===== src/rtl/handshake_arbiter.sv =====
// Round-robin arbiter that forwards one requester payload at a time over a four-phase
// req/ack handshake to a foreign clock domain. Optional watchdog: define HS_TIMEOUT_EN.
module handshake_arbiter #(
    parameter int N           = 4,
    parameter int DW          = 8,
    parameter int SYNC_STAGES = 2,
    parameter int TIMEOUT     = 255
) (
    input  logic          clk,
    input  logic          reset,
    input  logic [N-1:0]  req,
    input  logic [N*DW-1:0] data,
    output logic [N-1:0]  grant,
    output logic          busy,
    output logic          xreq,
    output logic [DW-1:0] xdata,
    input  logic          xack,
    output logic          err
);

    localparam int PW = $clog2(N);

    typedef enum logic [1:0] {IDLE, REQ, RELEASE, DONE} state_t;

    state_t                 state;
    logic [PW-1:0]          ptr;
    logic [PW-1:0]          sel;
    logic [PW-1:0]          win;
    logic [SYNC_STAGES-1:0] sync_q;
    logic                   ack_s;
    logic [DW-1:0]          pay [N];

`ifdef HS_TIMEOUT_EN
    localparam int CW = $clog2(TIMEOUT + 1);
    logic [CW-1:0] cnt;
    logic          abort;
    logic          tmo;
    assign tmo = (cnt == CW'(TIMEOUT - 1));
`endif

    function automatic logic [N-1:0] onehot(input logic [PW-1:0] idx);
        return N'(1) << idx;
    endfunction

    function automatic logic [PW-1:0] next_idx(input logic [PW-1:0] idx);
        return (idx == PW'(N - 1)) ? '0 : idx + 1'b1;
    endfunction

    for (genvar g = 0; g < N; g++) begin : g_pay
        assign pay[g] = data[g*DW +: DW];
    end

    // Winner search starts at ptr and wraps, so the last granted requester goes to the back.
    always_comb begin
        logic [PW:0] s;
        logic        found;
        win   = '0;
        found = 1'b0;
        s     = '0;
        for (int k = 0; k < N; k++) begin
            s = {1'b0, ptr} + (PW+1)'(k);
            if (s >= (PW+1)'(N)) s = s - (PW+1)'(N);
            if (!found && req[s[PW-1:0]]) begin
                found = 1'b1;
                win   = s[PW-1:0];
            end
        end
    end

    always_ff @(posedge clk) begin
        if (reset) sync_q <= '0;
        else       sync_q <= {sync_q[SYNC_STAGES-2:0], xack};
    end
    assign ack_s = sync_q[SYNC_STAGES-1];

    assign busy = (state != IDLE);

    always_ff @(posedge clk) begin
        if (reset) begin
            state <= IDLE;
            ptr   <= '0;
            sel   <= '0;
            xreq  <= 1'b0;
            xdata <= '0;
            grant <= '0;
`ifdef HS_TIMEOUT_EN
            cnt   <= '0;
            abort <= 1'b0;
            err   <= 1'b0;
`endif
        end else begin
            grant <= '0;
`ifdef HS_TIMEOUT_EN
            cnt <= (state == REQ || state == RELEASE) ? cnt + 1'b1 : '0;
`endif
            case (state)
                IDLE: begin
                    if (|req) begin
                        sel   <= win;
                        xdata <= pay[win];
                        xreq  <= 1'b1;
                        state <= REQ;
                    end
                end
                REQ: begin
                    if (ack_s) begin
                        xreq  <= 1'b0;
                        state <= RELEASE;
`ifdef HS_TIMEOUT_EN
                        cnt   <= '0;
                    end else if (tmo) begin
                        xreq  <= 1'b0;
                        err   <= 1'b1;
                        abort <= 1'b1;
                        state <= RELEASE;
                        cnt   <= '0;
`endif
                    end
                end
                RELEASE: begin
                    if (!ack_s) begin
`ifdef HS_TIMEOUT_EN
                        cnt <= '0;
                        if (abort) begin
                            abort <= 1'b0;
                            ptr   <= next_idx(sel);
                            state <= IDLE;
                        end else begin
                            grant <= onehot(sel);
                            state <= DONE;
                        end
                    end else if (tmo) begin
                        err   <= 1'b1;
                        abort <= 1'b0;
                        ptr   <= next_idx(sel);
                        state <= IDLE;
                        cnt   <= '0;
`else
                        grant <= onehot(sel);
                        state <= DONE;
`endif
                    end
                end
                DONE: begin
                    ptr   <= next_idx(sel);
                    state <= IDLE;
                end
                default: state <= IDLE;
            endcase
        end
    end

`ifndef HS_TIMEOUT_EN
    // Without the watchdog there is no error source; TIMEOUT is referenced only to keep it bound.
    assign err = 1'b0 & (TIMEOUT > 0);
`endif

endmodule


===== config.mk =====
export PLATFORM = ihp-sg13g2
export DESIGN_NAME = handshake_arbiter
export DESIGN_NICKNAME = d
export VERILOG_FILES = /design/src/rtl/handshake_arbiter.sv
export SDC_FILE = /design/constraint.sdc
export NUM_CORES = 1
export LEC_CHECK = 0
export ABC_AREA = 0
export BUFFER_PORTS_ARGS = -buffer_cell sg13g2_buf_2
export CORE_ASPECT_RATIO = 0.7
export CORE_MARGIN = 20
export CORE_UTILIZATION = 30
export DETAILED_ROUTE_END_ITERATION = 10
export PLACE_DENSITY = 0.57
export SLEW_MARGIN = 30
export SYNTH_ARGS = -nofsm -noshare
export SYNTH_HDL_FRONTEND = slang
export SYNTH_SLANG_ARGS = --single-unit

===== constraint.sdc =====
create_clock -name clk -period 1.3 [get_ports clk]
set_clock_uncertainty 0.1 [all_clocks]
set_input_delay 0.26 -clock clk [delete_from_list [all_inputs] [get_ports clk]]
set_output_delay 0.26 -clock clk [all_outputs]
set_load 0.02 [all_outputs]

# Word-level counts from Yosys, hierarchy flattened
# Cells that the tools add are included.
[totals] latchBits=0 mem_bits_ro=0 elab_cells=78 ramBits=0 inputBits=39 regBits=21 output_inout_bits=15 mem_count=0
[classes] n_mul=0 mux=30 order_cmp=9 add_sub_neg=8 n_shift=1 n_eq_ne=7 n_reduce_logical=14 bitwise=2 div=0
[op_table] cell="two-way mux 2 bit" n=12
[op_table] cell="binary-select mux 8 bit (select 2 bit)" n=1
[op_table] cell="two-way mux 8 bit" n=2
[op_table] cell="greater-or-equal comparator 3 bit, second input constant" n=4
[op_table] cell="less-than comparator 2 x 3 -> 1 bit, second input constant" n=4
[op_table] cell="two-way mux 1 bit" n=9
[op_table] cell="binary-select mux 1 bit (select 2 bit)" n=4
[op_table] cell="one-hot mux 2 bit (4 select lines)" n=1
[op_table] cell="subtractor 2 x 1 -> 2 bit, second input constant" n=4
[op_table] cell="adder 2 x 2 -> 3 bit, second input constant" n=2
[op_table] cell="equality test 2 bit, second input constant" n=3
[op_table] cell="!= test 2 bit, second input constant" n=3
[op_table] cell="AND reduction 3 bit" n=2
[op_table] cell="nonzero test 2 bit" n=2
[op_table] cell="OR reduction 4 bit" n=1
[op_table] cell="<< shifter 1 x 2 -> 4 bit, first input constant" n=1
[op_table] cell="adder 2 x 1 -> 3 bit, second input constant" n=1
[op_table] cell="greater-or-equal comparator 2 x 3 -> 1 bit, second input constant" n=1
[op_table] cell="logical AND 1 bit" n=3
[op_table] cell="zero test 1 bit" n=3
[op_table] cell="NOT 2 -> 3 bit" n=1
[op_table] cell="OR reduction 3 bit" n=1
[op_table] cell="adder 2 x 1 -> 2 bit, second input constant" n=1
[op_table] cell="equality test 2 x 1 -> 1 bit, second input constant" n=1
[op_table] cell="4 further kinds" n=4

# Depth between registers and ports, before layout
# Gate-level depths: netlist (run 1).
[logic_depth] ltp_word=18 depth_mapped=8 depth_no_buf=6

# Least setup slack after synthesis (run 1)
# OpenSTA, ideal clock, no wires.
[synth_timing] path_kind="register to register" startpoint="register ptr[1]" endpoint="register xdata[1]" path_stages_with_launch=8 path_buffers=2 setup_slack_ns=0.037 period_less_slack_ns=1.263 t_required_ns=1.074 t_arrival_ns=1.037 path_cell_list="dfrbpq_1 -> mux2_1 -> a221oi_1 -> buf_4 -> buf_16 -> mux2_1 -> a22oi_1 -> a21oi_1"
[synth_via] elab_chain_len=18 word_cells_on_any_way=40
[synth_lines] element="from (decl)" line="26" text="logic [PW-1:0] ptr;"
[synth_lines] element="from (signal assigned)" line="145" text="ptr <= next_idx(sel);"
[synth_lines] element="parallel branches: the longest is 13 deep, another holds adder 2 x 1 -> 3 bit"
[synth_lines] element="two-way mux 2 bit *" line="63" text="if (!found && req[s[PW-1:0]]) begin"
[synth_lines] element="NOT 2 -> 3 bit (implied by the code) *" line="100" text="xdata <= pay[win];"
[synth_lines] element="binary-select mux 8 bit (select 2 bit) *" line="100"
[synth_lines] element="two-way mux 8 bit (implied by the code) * (2 in series)" line="100"
[synth_lines] element="to (signal assigned)" line="100"
[synth_lines] element="to (decl)" line="16" text="output logic [DW-1:0] xdata,"
# Every way passes the cells marked *. The select of a mux whose other input is x is not followed.
# A chain may end at the register's enable or synchronous reset.

# Final worst setup path (run 1)
[layout_timing] startpoint="register ptr[1]" endpoint="register xdata[0]"
# The elaborated chain is that of the path after synthesis.

==> summary.md, run 1 <==
| Metric | Value |
|---|---|
| Outcome | `finished with violations` |
| Failing checks | `negative setup slack` |
| Clock latency on the worst-skew pair | `0.19 ns` |
| Power per Cell Area | `between 500 and 600 mW/mm^2` |
| RSZ-0062 raised after global routing | `true` |
| IR drop worst, VDD | `6420 uV` |
| First-pass GRT wire length | `7870 microns` |
| Die height | `111 microns` |
| Pins over their fanout limit | `0` |
| Via Count | `roughly 1100` |
| Worst hold path class | `in2reg` |
| Post-synthesis cell type count | `27` |
| Initial Utilization | `0.331` |
| Share of Yosys cell area claimed by the top area cell type | `0.483` |
| Relative slew margins | `0.917` |
| Port Buffer Count | `52` |
| Diode count | `0` |
| Root Driver | `buf_4` |
| Clock tree buffer depth | `2` |
| Worst hold slack | `~0.12 ns` |
| YS warnings | `1` |
| Wirelength per Cell | `24.4 microns` |
| Number of DRC markers in iteration 0 | `63` |
| Sequential area share after synthesis | `0.483` |
| Layout net count | `251` |
| Post-route Metal2 wirelength | `between 2000 and 3000 microns` |
| Count leader, synth | `dfrbpq_1` |
| Worst Slack Setup Final | `-0.0112 ns` |
| Final setup fails | `1` |
| # rows | `17` |
| Post-DP HPWL | `4360 microns` |
| Clock net sink count | `21` |
| Slowest CP cell | `dfrbpq_2` |
| Number of max-cap violations | `0` |
| Worst slack at placement | `-0.129 ns` |
| Mean Syn Cell Area | `about 18 sq um` |
| Tap cells | `0` |
| WS Path Type | `reg2reg` |
| Overall Power | `1.50 mW` |
| Required @ worst endpoint | `1.27 ns` |
| Crit path cell chain | `mux2_1, a221oi_1, buf_2, buf_8, mux2_2, a22oi_1, a21oi_1` |
| H-tree levels | `2` |
| Post-DRT Antenna Nets | `0` |
| Area Growth Syn to Fin | `38.1%` |
| Critical path peak fanout | `8` |
| Io pins | `54` |
| Worst-margin pin slew | `between 0.2 and 0.25 ns` |
| Tmin final | `1.31 ns` |
| CP peak stage delay | `0.21 ns` |
| Metal4 WL | `around 55 microns` |
| Initial antenna violation count | `0` |
| Critical Path Start Type | `flip-flop` |
| GRT overflow | `0` |
| Cts hold-fix bufs | `0` |
| Drc violations | `0` |
| Fmax | `0.763 GHz` |
| Synth cell count leaders | `dfrbpq_1 (21), a21oi_1 (15), nand2_1 (14)` |
| Reg clk slew, reported paths | `0.04 ns` |
| Max Slew Vio Count | `0` |
| Placer Congestion | `0.572` |
| Top FF cell, synth | `dfrbpq_1` |
| Crit path DAT | `1.28 ns` |
| Die area | `roughly 0.016 sq mm` |
| GRT Resource Usage Total | `0.0476` |
| Area of the core | `0.00645 sq mm` |
| Critical Path End Type | `flip-flop` |
| TNS Setup | `-0.0112 ns` |
| Post-Syn Area | `0.00213 sq mm` |
| Vias in the first global route | `1211` |
| Tcrit/Tclk final | `1.01` |
| Hold Fails Final Rpt | `0` |
| Largest cells by area after synthesis | `dfrbpq_1 (48%), mux2_1 (6.8%), a21oi_1 (6.4%)` |
| CTS tree | `done` |
| # fillers | `approximately 420` |
| Synth Instances | `118` |
| Synth Register Bits | `21` |
| Yosys top cell by area | `dfrbpq_1` |
| Leak | `228 nW` |
| Via density per instance | `5.06` |
| WL final | `5190 microns` |
| Largest net degree at the start of global routing | `9` |
| First-pass iteration count of the detailed router | `4` |
| Total CTS buffers | `5` |
| Ratio of cells with drive above 1 in the final layout | `0.357` |
| Metal3 wire length | `2260 microns` |
| Die Width | `141 microns` |
-- cell usage in the layout, fill, tap and decap left out, types with 2 or more instances in the layout --
master,count
a21oi_1,15
tiehi,21
nor2_1,9
buf_4,5
buf_1,16
nand2b_1,3
a221oi_1,2
or2_1,2
nor3_1,3
and3_1,2
nor4_2,2
nand2_1,14
buf_2,56
inv_1,8
nor2b_1,3
dfrbpq_1,20
nor2_2,3
mux2_2,5
mux2_1,8
mux4_1,2
a22oi_1,4
nor2b_2,2
-- cells by family after synthesis --
logic type,Yosys count,synth area share
AND/OR/NAND/NOR,46,0.195
buffers and inverters,11,0.0545
XOR/XNOR,1,0.00681
multiplexers,15,0.151
AO/OA/AOI/OAI,22,0.104
other,2,0.00681
flip-flops,21,0.483
-- final cells by class --
| class | instances | area [sq um] | area share |
|---|---|---|---|
| Tie cell | 22 | 160 | 0.0542 |
| Inverter | 5 | 27.2 | 0.00924 |
| Sequential cell | 21 | 1030 | 0.350 |
| Multi-Input combinational cell | 84 | 991 | 0.336 |
| Timing Repair Buffer | 73 | 648 | 0.220 |
| Clock inverter | 3 | 16.3 | 0.00555 |
| Clock buffer | 5 | 72.6 | 0.0246 |
-- worst paths after layout --
check | endpoint | slack (ns) | start | depth (start not counted)
setup reg to reg | xdata[0] | -0.01 | ptr[1] | 7
hold reg to reg | sync_q[1] | 0.16 | sync_q[0] | 1
hold / removal | sync_q[0] | 0.12 | xack | 2
setup / recovery | xdata[0] | -0.01 | ptr[1] | 7
-- metal layers --
layer / global-route usage / up-vias / part of all wire
Metal4: 0 / 0 / 0.011
Metal2: 0.118 / 466 / 0.55
Metal1: - / 598 / -
Metal5: 0 / - / 0
Metal3: 0.0768 / 13 / 0.44
-- worst max-delay path: cells and delay by family (launching register included) --
kind,cells,cell delay [ns]
buffers and inverters,2,0.24
multiplexers,2,0.34
flip-flops,1,0.21
AO/OA/AOI/OAI,3,0.30
-- report_power, final --
group          total, mW  internal [mW]  switching (mW)
clock network      0.305          0.149           0.156
logic              0.256          0.132           0.124
registers          0.936          0.922          0.0144
total               1.50           1.20           0.294
-- stage by stage --
| step | util | instances | area, sq um |
|---|---|---|---|
| after floorplan | - | 138 | 2280 |
| after global placement | 0.437 | 203 | 2820 |
| after detailed placement | 0.437 | 203 | 2820 |
| after CTS | 0.453 | 212 | 2920 |
| after global routing | 0.457 | 213 | 2940 |
| final | 0.457 | 213 | 2940 |
-- timing repair --
action,in CTS,in global routing
gates resized for setup,3,3
pin swaps,1,2
setup buffers,1,1
cloned,0,0
endpoints found under the setup margin,8,8
-- state kept, by name, indices dropped and copies added (netlist names) --
| signal | count |
|---|---|
| grant | 4 |
| ptr | 2 |
| sel | 2 |
| state | 2 |
| sync_q | 2 |
| xdata | 8 |
| xreq | 1 |
Power figures use the tool's default switching activity.
==> run 2: changes to the inputs <==
ABC_AREA = 1   (was 0)
PLACE_DENSITY = 0.55   (was 0.57)
SETUP_SLACK_MARGIN = 0.3   (was unset)
==> run 2 against run 1 <==
- the flow still finishes with violations (negative setup slack)
- global-route usage grew 0.44 points
- critical path type unchanged
- worst setup slack lost 0.19 ns
- largest power group unchanged
- clock power is essentially flat
==> summary.md, run 2 <==
| Metric | Value |
|---|---|
| # fillers | `518 (was 418)` |
| Placer Congestion | `0.567 (was 0.572)` |
| Comb pwr share | `0.249 (was 0.171)` |
| Mean Syn Cell Area | `12.4 sq um (was 18.1 sq um)` |
| Flop pwr share | `0.570 (was 0.625)` |
| Count leader, synth | `nand2_1 (was dfrbpq_1)` |
| Worst hold endpoint | `sync_q[0] (unchanged)` |
| Tap cells | `0 (unchanged)` |
| WHS Path Cells | `2 (unchanged)` |
| Relative slew margins | `0.922 (was 0.917)` |
| Via Count | `1598 (was 1077)` |
| Diode count | `0 (unchanged)` |
| Worst hold path class | `in2reg (unchanged)` |
| Fmax | `0.664 GHz (was 0.763 GHz)` |
| P_sw | `383 uW (was 294 uW)` |
| Clock tree buffer depth | `2 (unchanged)` |
| Share of Yosys cell area claimed by the top area cell type | `0.402 (was 0.483)` |
| WL final | `6390 microns (was 5190 microns)` |
| Most common cell after layout, fill and taps aside | `buf_2 (unchanged)` |
| Worst R2R Path Depth | `13 (was 7)` |
| Failing checks | `negative setup slack (unchanged)` |
| Final setup fails | `10 (was 1)` |
| Area of the core | `0.00789 sq mm (was 0.00645 sq mm)` |
| RSZ-0062 raised after global routing | `true (unchanged)` |
| Via density per instance | `4.69 (was 5.06)` |
| Tcrit/Tclk final | `1.16 (was 1.01)` |
| Synth Instances | `206 (was 118)` |
| Layout net count | `379 (was 251)` |
| Initial antenna violation count | `0 (unchanged)` |
| YS warnings | `1 (unchanged)` |
| DP Area | `0.00353 sq mm (was 0.00282 sq mm)` |
| Leak | `265 nW (was 228 nW)` |
| IR drop worst, VDD | `4470 uV (was 6420 uV)` |
| CTS tree | `done (unchanged)` |
| Most frequent cells in the layout | `buf_2 (57), nand2_1 (49), buf_1 (43), nand3_1 (30) (was buf_2 (56), tiehi (21), dfrbpq_1 (20), buf_1 (16), a21oi_1 (15))` |
| Clock net sink count | `21 (unchanged)` |
| TNS Setup | `-1.76 ns (was -0.0112 ns)` |
| Yosys top cell by area | `dfrbpq_1 (unchanged)` |
| Final core utilization | `0.491 (was 0.457)` |
| Worst R2R End | `xdata[1] (was xdata[0])` |
| Switching Fraction | `0.228 (was 0.197)` |
| Post-synthesis cell type count | `23 (was 27)` |
| H-tree levels | `2 (unchanged)` |
| Max Slew Vio Count | `0 (unchanged)` |
| Critical Path Start Type | `flip-flop (unchanged)` |
| Worst-margin pin slew | `0.196 ns (was 0.207 ns)` |
| Clk network pwr share | `0.181 (was 0.203)` |
| Synth Register Bits | `21 (unchanged)` |
| Total CTS buffers | `5 (unchanged)` |
| Die area | `0.0176 sq mm (was 0.0156 sq mm)` |
| Synth cell count leaders | `nand2_1 (59), nand3_1 (30), inv_1 (22) (was dfrbpq_1 (21), a21oi_1 (15), nand2_1 (14))` |
| Final Instance Area | `0.00388 sq mm (was 0.00294 sq mm)` |
| Reg-to-reg startpoint | `ptr[0] (was ptr[1])` |
| First-pass iteration count of the detailed router | `4 (unchanged)` |
| # rows | `19 (was 17)` |
| Ratio of cells with drive above 1 in the final layout | `0.317 (was 0.357)` |
| Crit path DAT | `1.48 ns (was 1.28 ns)` |
| Vias in the first global route | `1755 (was 1211)` |
| Top FF cell, synth | `dfrbpq_1 (unchanged)` |
| Area Growth Syn to Fin | `51.5% (was 38.1%)` |
| Hold path start | `xack (unchanged)` |
| Largest net degree at the start of global routing | `8 (was 9)` |
| Worst Slack Setup Final | `-0.206 ns (was -0.0112 ns)` |
| Critical path peak fanout | `7 (was 8)` |
| Largest cells by area after synthesis | `dfrbpq_1 (40%), nand2_1 (17%), nand3_1 (11%) (was dfrbpq_1 (48%), mux2_1 (6.8%), a21oi_1 (6.4%))` |
| Die Width | `150 microns (was 141 microns)` |
| Number of DRC markers in iteration 0 | `65 (was 63)` |
| Max FFs per register | `8 (unchanged)` |
| Sequential area share after synthesis | `0.402 (was 0.483)` |
| First-pass GRT wire length | `10300 microns (was 7870 microns)` |
| Wirelength per Cell | `18.7 microns (was 24.4 microns)` |
| Post-Syn Area | `0.00256 sq mm (was 0.00213 sq mm)` |
| Post-DP HPWL | `5130 microns (was 4360 microns)` |
| Power per Cell Area | `433 mW/mm^2 (was 508 mW/mm^2)` |
| Post-DRT Antenna Nets | `0 (unchanged)` |
| Critical Path End Type | `flip-flop (unchanged)` |
| Flop2flop setup slack | `-0.21 ns (was -0.01 ns)` |
| Reg clk slew, reported paths | `0.05 ns (was 0.04 ns)` |
| Root Driver | `buf_4 (unchanged)` |
| Required @ worst endpoint | `1.27 ns (about the same)` |
| GRT overflow | `0 (unchanged)` |
| WS Path Type | `reg2reg (unchanged)` |
| Number of max-cap violations | `0 (unchanged)` |
| Port Buffer Count | `52 (unchanged)` |
| Io pins | `54 (unchanged)` |
| GRT Resource Usage Total | `0.0520 (was 0.0476)` |
| Clock latency on the worst-skew pair | `0.19 ns (about the same)` |
| Largest reg by FF count | `xdata (unchanged)` |
| Pint | `1.30 mW (was 1.20 mW)` |
| Initial Utilization | `0.324 (was 0.331)` |
| Pins over their fanout limit | `0 (unchanged)` |
| Hold Fails Final Rpt | `0 (unchanged)` |
| Largest regs | `xdata: 8 flops, grant: 4 flops (unchanged)` |
| Die height | `117 microns (was 111 microns)` |
| Outcome | `finished with violations (unchanged)` |
| Drc violations | `0 (unchanged)` |
| Tmin final | `1.51 ns (was 1.31 ns)` |
## run 2: cell count changes in the layout (fill, tap and decap cells not counted), sizes merged, moves of 4 or more
cell | before | now
nand3 | 0 | 30
nand2 | 14 | 62
a21oi | 15 | 9
inv | 8 | 26
buf | 78 | 119
o21ai | 0 | 9
a22oi | 4 | 0
mux2 | 13 | 0
nor2b | 5 | 14
## run 2: repair_timing
| item | 4_1_cts | 5_1_grt |
|---|---|---|
| gates resized for setup | 20 | 9 |
| setup buffers | 13 | 4 |
| hold buffers | 0 | 0 |
| endpoints found under the hold margin | 0 | 0 |
| setup endpoints to repair | 11 | 13 |
| pin swaps | 7 | 10 |
## run 2: layout make-up
type | instances | area (sq um) | area share
repair buffers | 114 | 1090 | 0.280
inverters | 23 | 142 | 0.0365
tie cells | 22 | 160 | 0.0412
clock inverters | 3 | 16.3 | 0.00421
clock buffers | 5 | 72.6 | 0.0187
flip-flops and latches | 21 | 1030 | 0.267
multi-input cells | 153 | 1370 | 0.352
## run 2: layer usage
metal | up-vias | GRT usage | wire, microns
Metal1 | 914 | - | -
Metal5 | - | 0 | 0
Metal4 | 0 | 0 | 67
Metal3 | 14 | 0.0994 | 3300
Metal2 | 670 | 0.109 | 3020
## run 2: critical path: stages (launching register included)
cell and delay [ns]:
dfrbpq_2 0.20, buf_8 0.08, xnor2_1 0.15, nor2_2 0.09
buf_1 0.08, o21ai_1 0.08, nand2_1 0.09, nor2_2 0.10
inv_2 0.06, nor2_2 0.08, buf_8 0.09, nand2_1 0.05
nor2b_1 0.07, nor2b_1 0.06
## run 2: metrics by stage
stage	cells	setup slack, ns	power [mW]	hold WS (ns)
6_report	341	-0.206	1.68	0.116
4_1_cts	337	-0.178	1.68	0.108
2_1_floorplan	226	-0.0154	1.16	0.143
3_3_place_gp	316	-0.306	1.33	0.149
5_1_grt	341	-0.328	1.77	0.102
3_5_place_dp	316	-0.310	1.33	0.148
## run 2: how the worst max path moves through the flow
stage               startpoint        to  slack (ns)  cells after the start
floorplan               ptr[0]  xdata[1]       -0.02                     14
global placement        req[3]  xdata[1]       -0.31                     15
detailed placement      req[3]  xdata[2]       -0.31                     15
CTS                     ptr[0]  xdata[1]       -0.18                     13
global route            ptr[0]  xdata[2]       -0.33                     12
finish                  ptr[0]  xdata[1]       -0.21                     13
## run 2: power by group through the flow
stage	registers, mW	logic, mW	clock network [mW]
global placement	0.967	0.363	0
global route	0.960	0.469	0.346
floorplan	0.983	0.181	0
detailed placement	0.967	0.361	0
finish	0.957	0.418	0.303
CTS	0.957	0.409	0.316
## run 2: cell families after synthesis
logic type	Yosys count	share of synthesized area
buffers and inverters	30	0.0850
other	2	0.00567
and+or+nand+nor	132	0.427
DFF	21	0.402
xor gates and xnor gates	3	0.0170
AOI/OAI and AO/OA	18	0.0638
==> run 3: changes to the inputs <==
RECOVER_POWER = 50   (was unset)
SLEW_MARGIN = 20   (was 30)
==> run 3 against run 2 <==
- the flow still finishes with violations (negative setup slack)
- global-route usage unchanged
- critical path depth stayed put
- largest power group unchanged
- worst setup slack about the same
- sequential power about the same
==> summary.md, run 3 (synthesis results as in run 2) <==
| Metric | Value |
|---|---|
| GRT Resource Usage Total | `0.0520 (unchanged)` |
| Pins over their fanout limit | `0 (unchanged)` |
| Reg-to-reg startpoint | `ptr[0] (unchanged)` |
| Most frequent cells in the layout | `buf_1 (52), nand2_1 (49), buf_2 (48), nand3_1 (30) (was buf_2 (57), nand2_1 (49), buf_1 (43), nand3_1 (30))` |
| Reg clk slew, reported paths | `0.05 ns (about the same)` |
| Clock tree buffer depth | `2 (unchanged)` |
| Overall Power | `1.67 mW (was 1.68 mW)` |
| Cts hold-fix bufs | `0 (unchanged)` |
| TNS Setup | `-1.76 ns (about the same)` |
| Root Driver | `buf_4 (unchanged)` |
| H-tree levels | `2 (unchanged)` |
| Worst R2R End | `xdata[1] (unchanged)` |
| Initial antenna violation count | `0 (unchanged)` |
| WS Path Type | `reg2reg (unchanged)` |
| Total CTS buffers | `5 (unchanged)` |
| First-pass iteration count of the detailed router | `4 (unchanged)` |
| Worst Slack Setup Final | `-0.206 ns (about the same)` |
| Area Growth Syn to Fin | `50.7% (was 51.5%)` |
| Switching Fraction | `0.229 (was 0.228)` |
| Final core utilization | `0.489 (was 0.491)` |
| Worst R2R Path Depth | `13 (unchanged)` |
| Via density per instance | `4.69 (unchanged)` |
| Largest reg by FF count | `xdata (unchanged)` |
| Tap cells | `0 (unchanged)` |
| Comb pwr share | `0.248 (was 0.249)` |
| Clock net sink count | `21 (unchanged)` |
| Diode count | `0 (unchanged)` |
| Drc violations | `0 (unchanged)` |
| Largest net degree at the start of global routing | `8 (unchanged)` |
| Area of the core | `0.00789 sq mm (unchanged)` |
| Largest regs | `xdata: 8 flops, grant: 4 flops (unchanged)` |
| Final setup fails | `10 (unchanged)` |
| Post-DRT Antenna Nets | `0 (unchanged)` |
| WHS Path Cells | `2 (unchanged)` |
| Register Area | `0.00103 sq mm (about the same)` |
| Number of DRC markers in iteration 0 | `65 (unchanged)` |
| Max FFs per register | `8 (unchanged)` |
| Clk network pwr share | `0.181 (about the same)` |
| Hold path start | `xack (unchanged)` |
| Hold Fails Final Rpt | `0 (unchanged)` |
| IR drop worst, VDD | `4390 uV (was 4470 uV)` |
| Fmax | `0.664 GHz (about the same)` |
| Die Width | `150 microns (unchanged)` |
| WL final | `6380 microns (was 6390 microns)` |
| Max Slew Vio Count | `0 (unchanged)` |
| Pint | `1.29 mW (was 1.30 mW)` |
| Placed insts | `316 (unchanged)` |
| Post-DP HPWL | `5130 microns (unchanged)` |
| Io pins | `54 (unchanged)` |
| Via Count | `1598 (unchanged)` |
| Critical Path Start Type | `flip-flop (unchanged)` |
| Port Buffer Count | `52 (unchanged)` |
| Required @ worst endpoint | `1.27 ns (about the same)` |
| # fillers | `520 (was 518)` |
| Tcrit/Tclk final | `1.16 (about the same)` |
| First-pass GRT wire length | `10300 microns (unchanged)` |
| Number of max-cap violations | `0 (unchanged)` |
| Worst-margin pin slew | `0.196 ns (unchanged)` |
| Clock latency on the worst-skew pair | `0.19 ns (about the same)` |
| CTS tree | `done (unchanged)` |
| Initial Utilization | `0.324 (unchanged)` |
| Non-filler instance count after layout | `341 (unchanged)` |
| Power per Cell Area | `434 mW/mm^2 (was 433 mW/mm^2)` |
| Ratio of cells with drive above 1 in the final layout | `0.287 (was 0.317)` |
| P_sw | `383 uW (about the same)` |
| Die area | `0.0176 sq mm (unchanged)` |
| Most common cell after layout, fill and taps aside | `buf_1 (was buf_2)` |
| Worst hold path class | `in2reg (unchanged)` |
| Layout net count | `379 (unchanged)` |
| Worst hold slack | `0.116 ns (unchanged)` |
| Placer Congestion | `0.567 (unchanged)` |
| Multi-input gate area | `0.00137 sq mm (unchanged)` |
| Wirelength per Cell | `18.7 microns (about the same)` |
| Worst hold endpoint | `sync_q[0] (unchanged)` |
| Leak | `266 nW (was 265 nW)` |
| Flop2flop setup slack | `-0.21 ns (about the same)` |
| Crit path DAT | `1.48 ns (about the same)` |
| Relative slew margins | `0.922 (unchanged)` |
| RSZ-0062 raised after global routing | `true (unchanged)` |
| Critical Path End Type | `flip-flop (unchanged)` |
| Die height | `117 microns (unchanged)` |
| # rows | `19 (unchanged)` |
| Flop pwr share | `0.571 (was 0.570)` |
| Critical path peak fanout | `7 (unchanged)` |
| GRT overflow | `0 (unchanged)` |
| Failing checks | `negative setup slack (unchanged)` |
| Outcome | `finished with violations (unchanged)` |
| Vias in the first global route | `1755 (unchanged)` |
| Tmin final | `1.51 ns (about the same)` |
## run 3: layout make-up
cell class | instances | share of cell area
clock buffer | 5 | 0.0188
sequential | 21 | 0.268
clock inverter | 3 | 0.00423
tie | 22 | 0.0414
timing repair buffer | 114 | 0.277
multi-input combinational | 153 | 0.354
inverter | 23 | 0.0367
## run 3: per-stage QoR
step | setup slack [ns] | cell area [sq um]
3_5_place_dp | -0.310 | 3530
4_1_cts | -0.178 | 3820
2_1_floorplan | -0.0154 | 2710
5_1_grt | -0.328 | 3860
6_report | -0.206 | 3860
3_3_place_gp | -0.306 | 3530
## run 3: per-layer routing
layer | vias up | global-route usage | wire (microns)
Metal2 | 670 | 0.109 | 3010
Metal1 | 914 | - | -
Metal3 | 14 | 0.0994 | 3300
Metal5 | - | 0 | 0
Metal4 | 0 | 0 | 67
## run 3: what timing repair did
item	CTS	global route
resized for setup	20	9
pin swaps	7	10
setup endpoints to repair	11	13
setup buffers	13	4
## run 3: power by group through the flow
stage / registers (mW) / logic, mW / clock network, mW
floorplan: 0.983 / 0.181 / 0
global placement: 0.967 / 0.363 / 0
detailed placement: 0.967 / 0.361 / 0
CTS: 0.957 / 0.409 / 0.316
global route: 0.960 / 0.465 / 0.346
finish: 0.956 / 0.414 / 0.303
## run 3: worst max-delay path by stage
stage,from,end,depth (start not counted)
2_1_floorplan,ptr[0],xdata[1],14
3_3_place_gp,req[3],xdata[1],15
3_5_place_dp,req[3],xdata[2],15
4_1_cts,ptr[0],xdata[1],13
5_1_grt,ptr[0],xdata[2],12
6_report,ptr[0],xdata[1],13
## run 3: critical path, stage by stage (launching register included)
cell      delay (ns)
dfrbpq_2        0.20
buf_8           0.08
xnor2_1         0.15
nor2_2          0.09
buf_1           0.08
o21ai_1         0.08
nand2_1         0.09
nor2_2          0.10
inv_2           0.06
nor2_2          0.08
buf_8           0.09
nand2_1         0.05
nor2b_1         0.07
nor2b_1         0.06
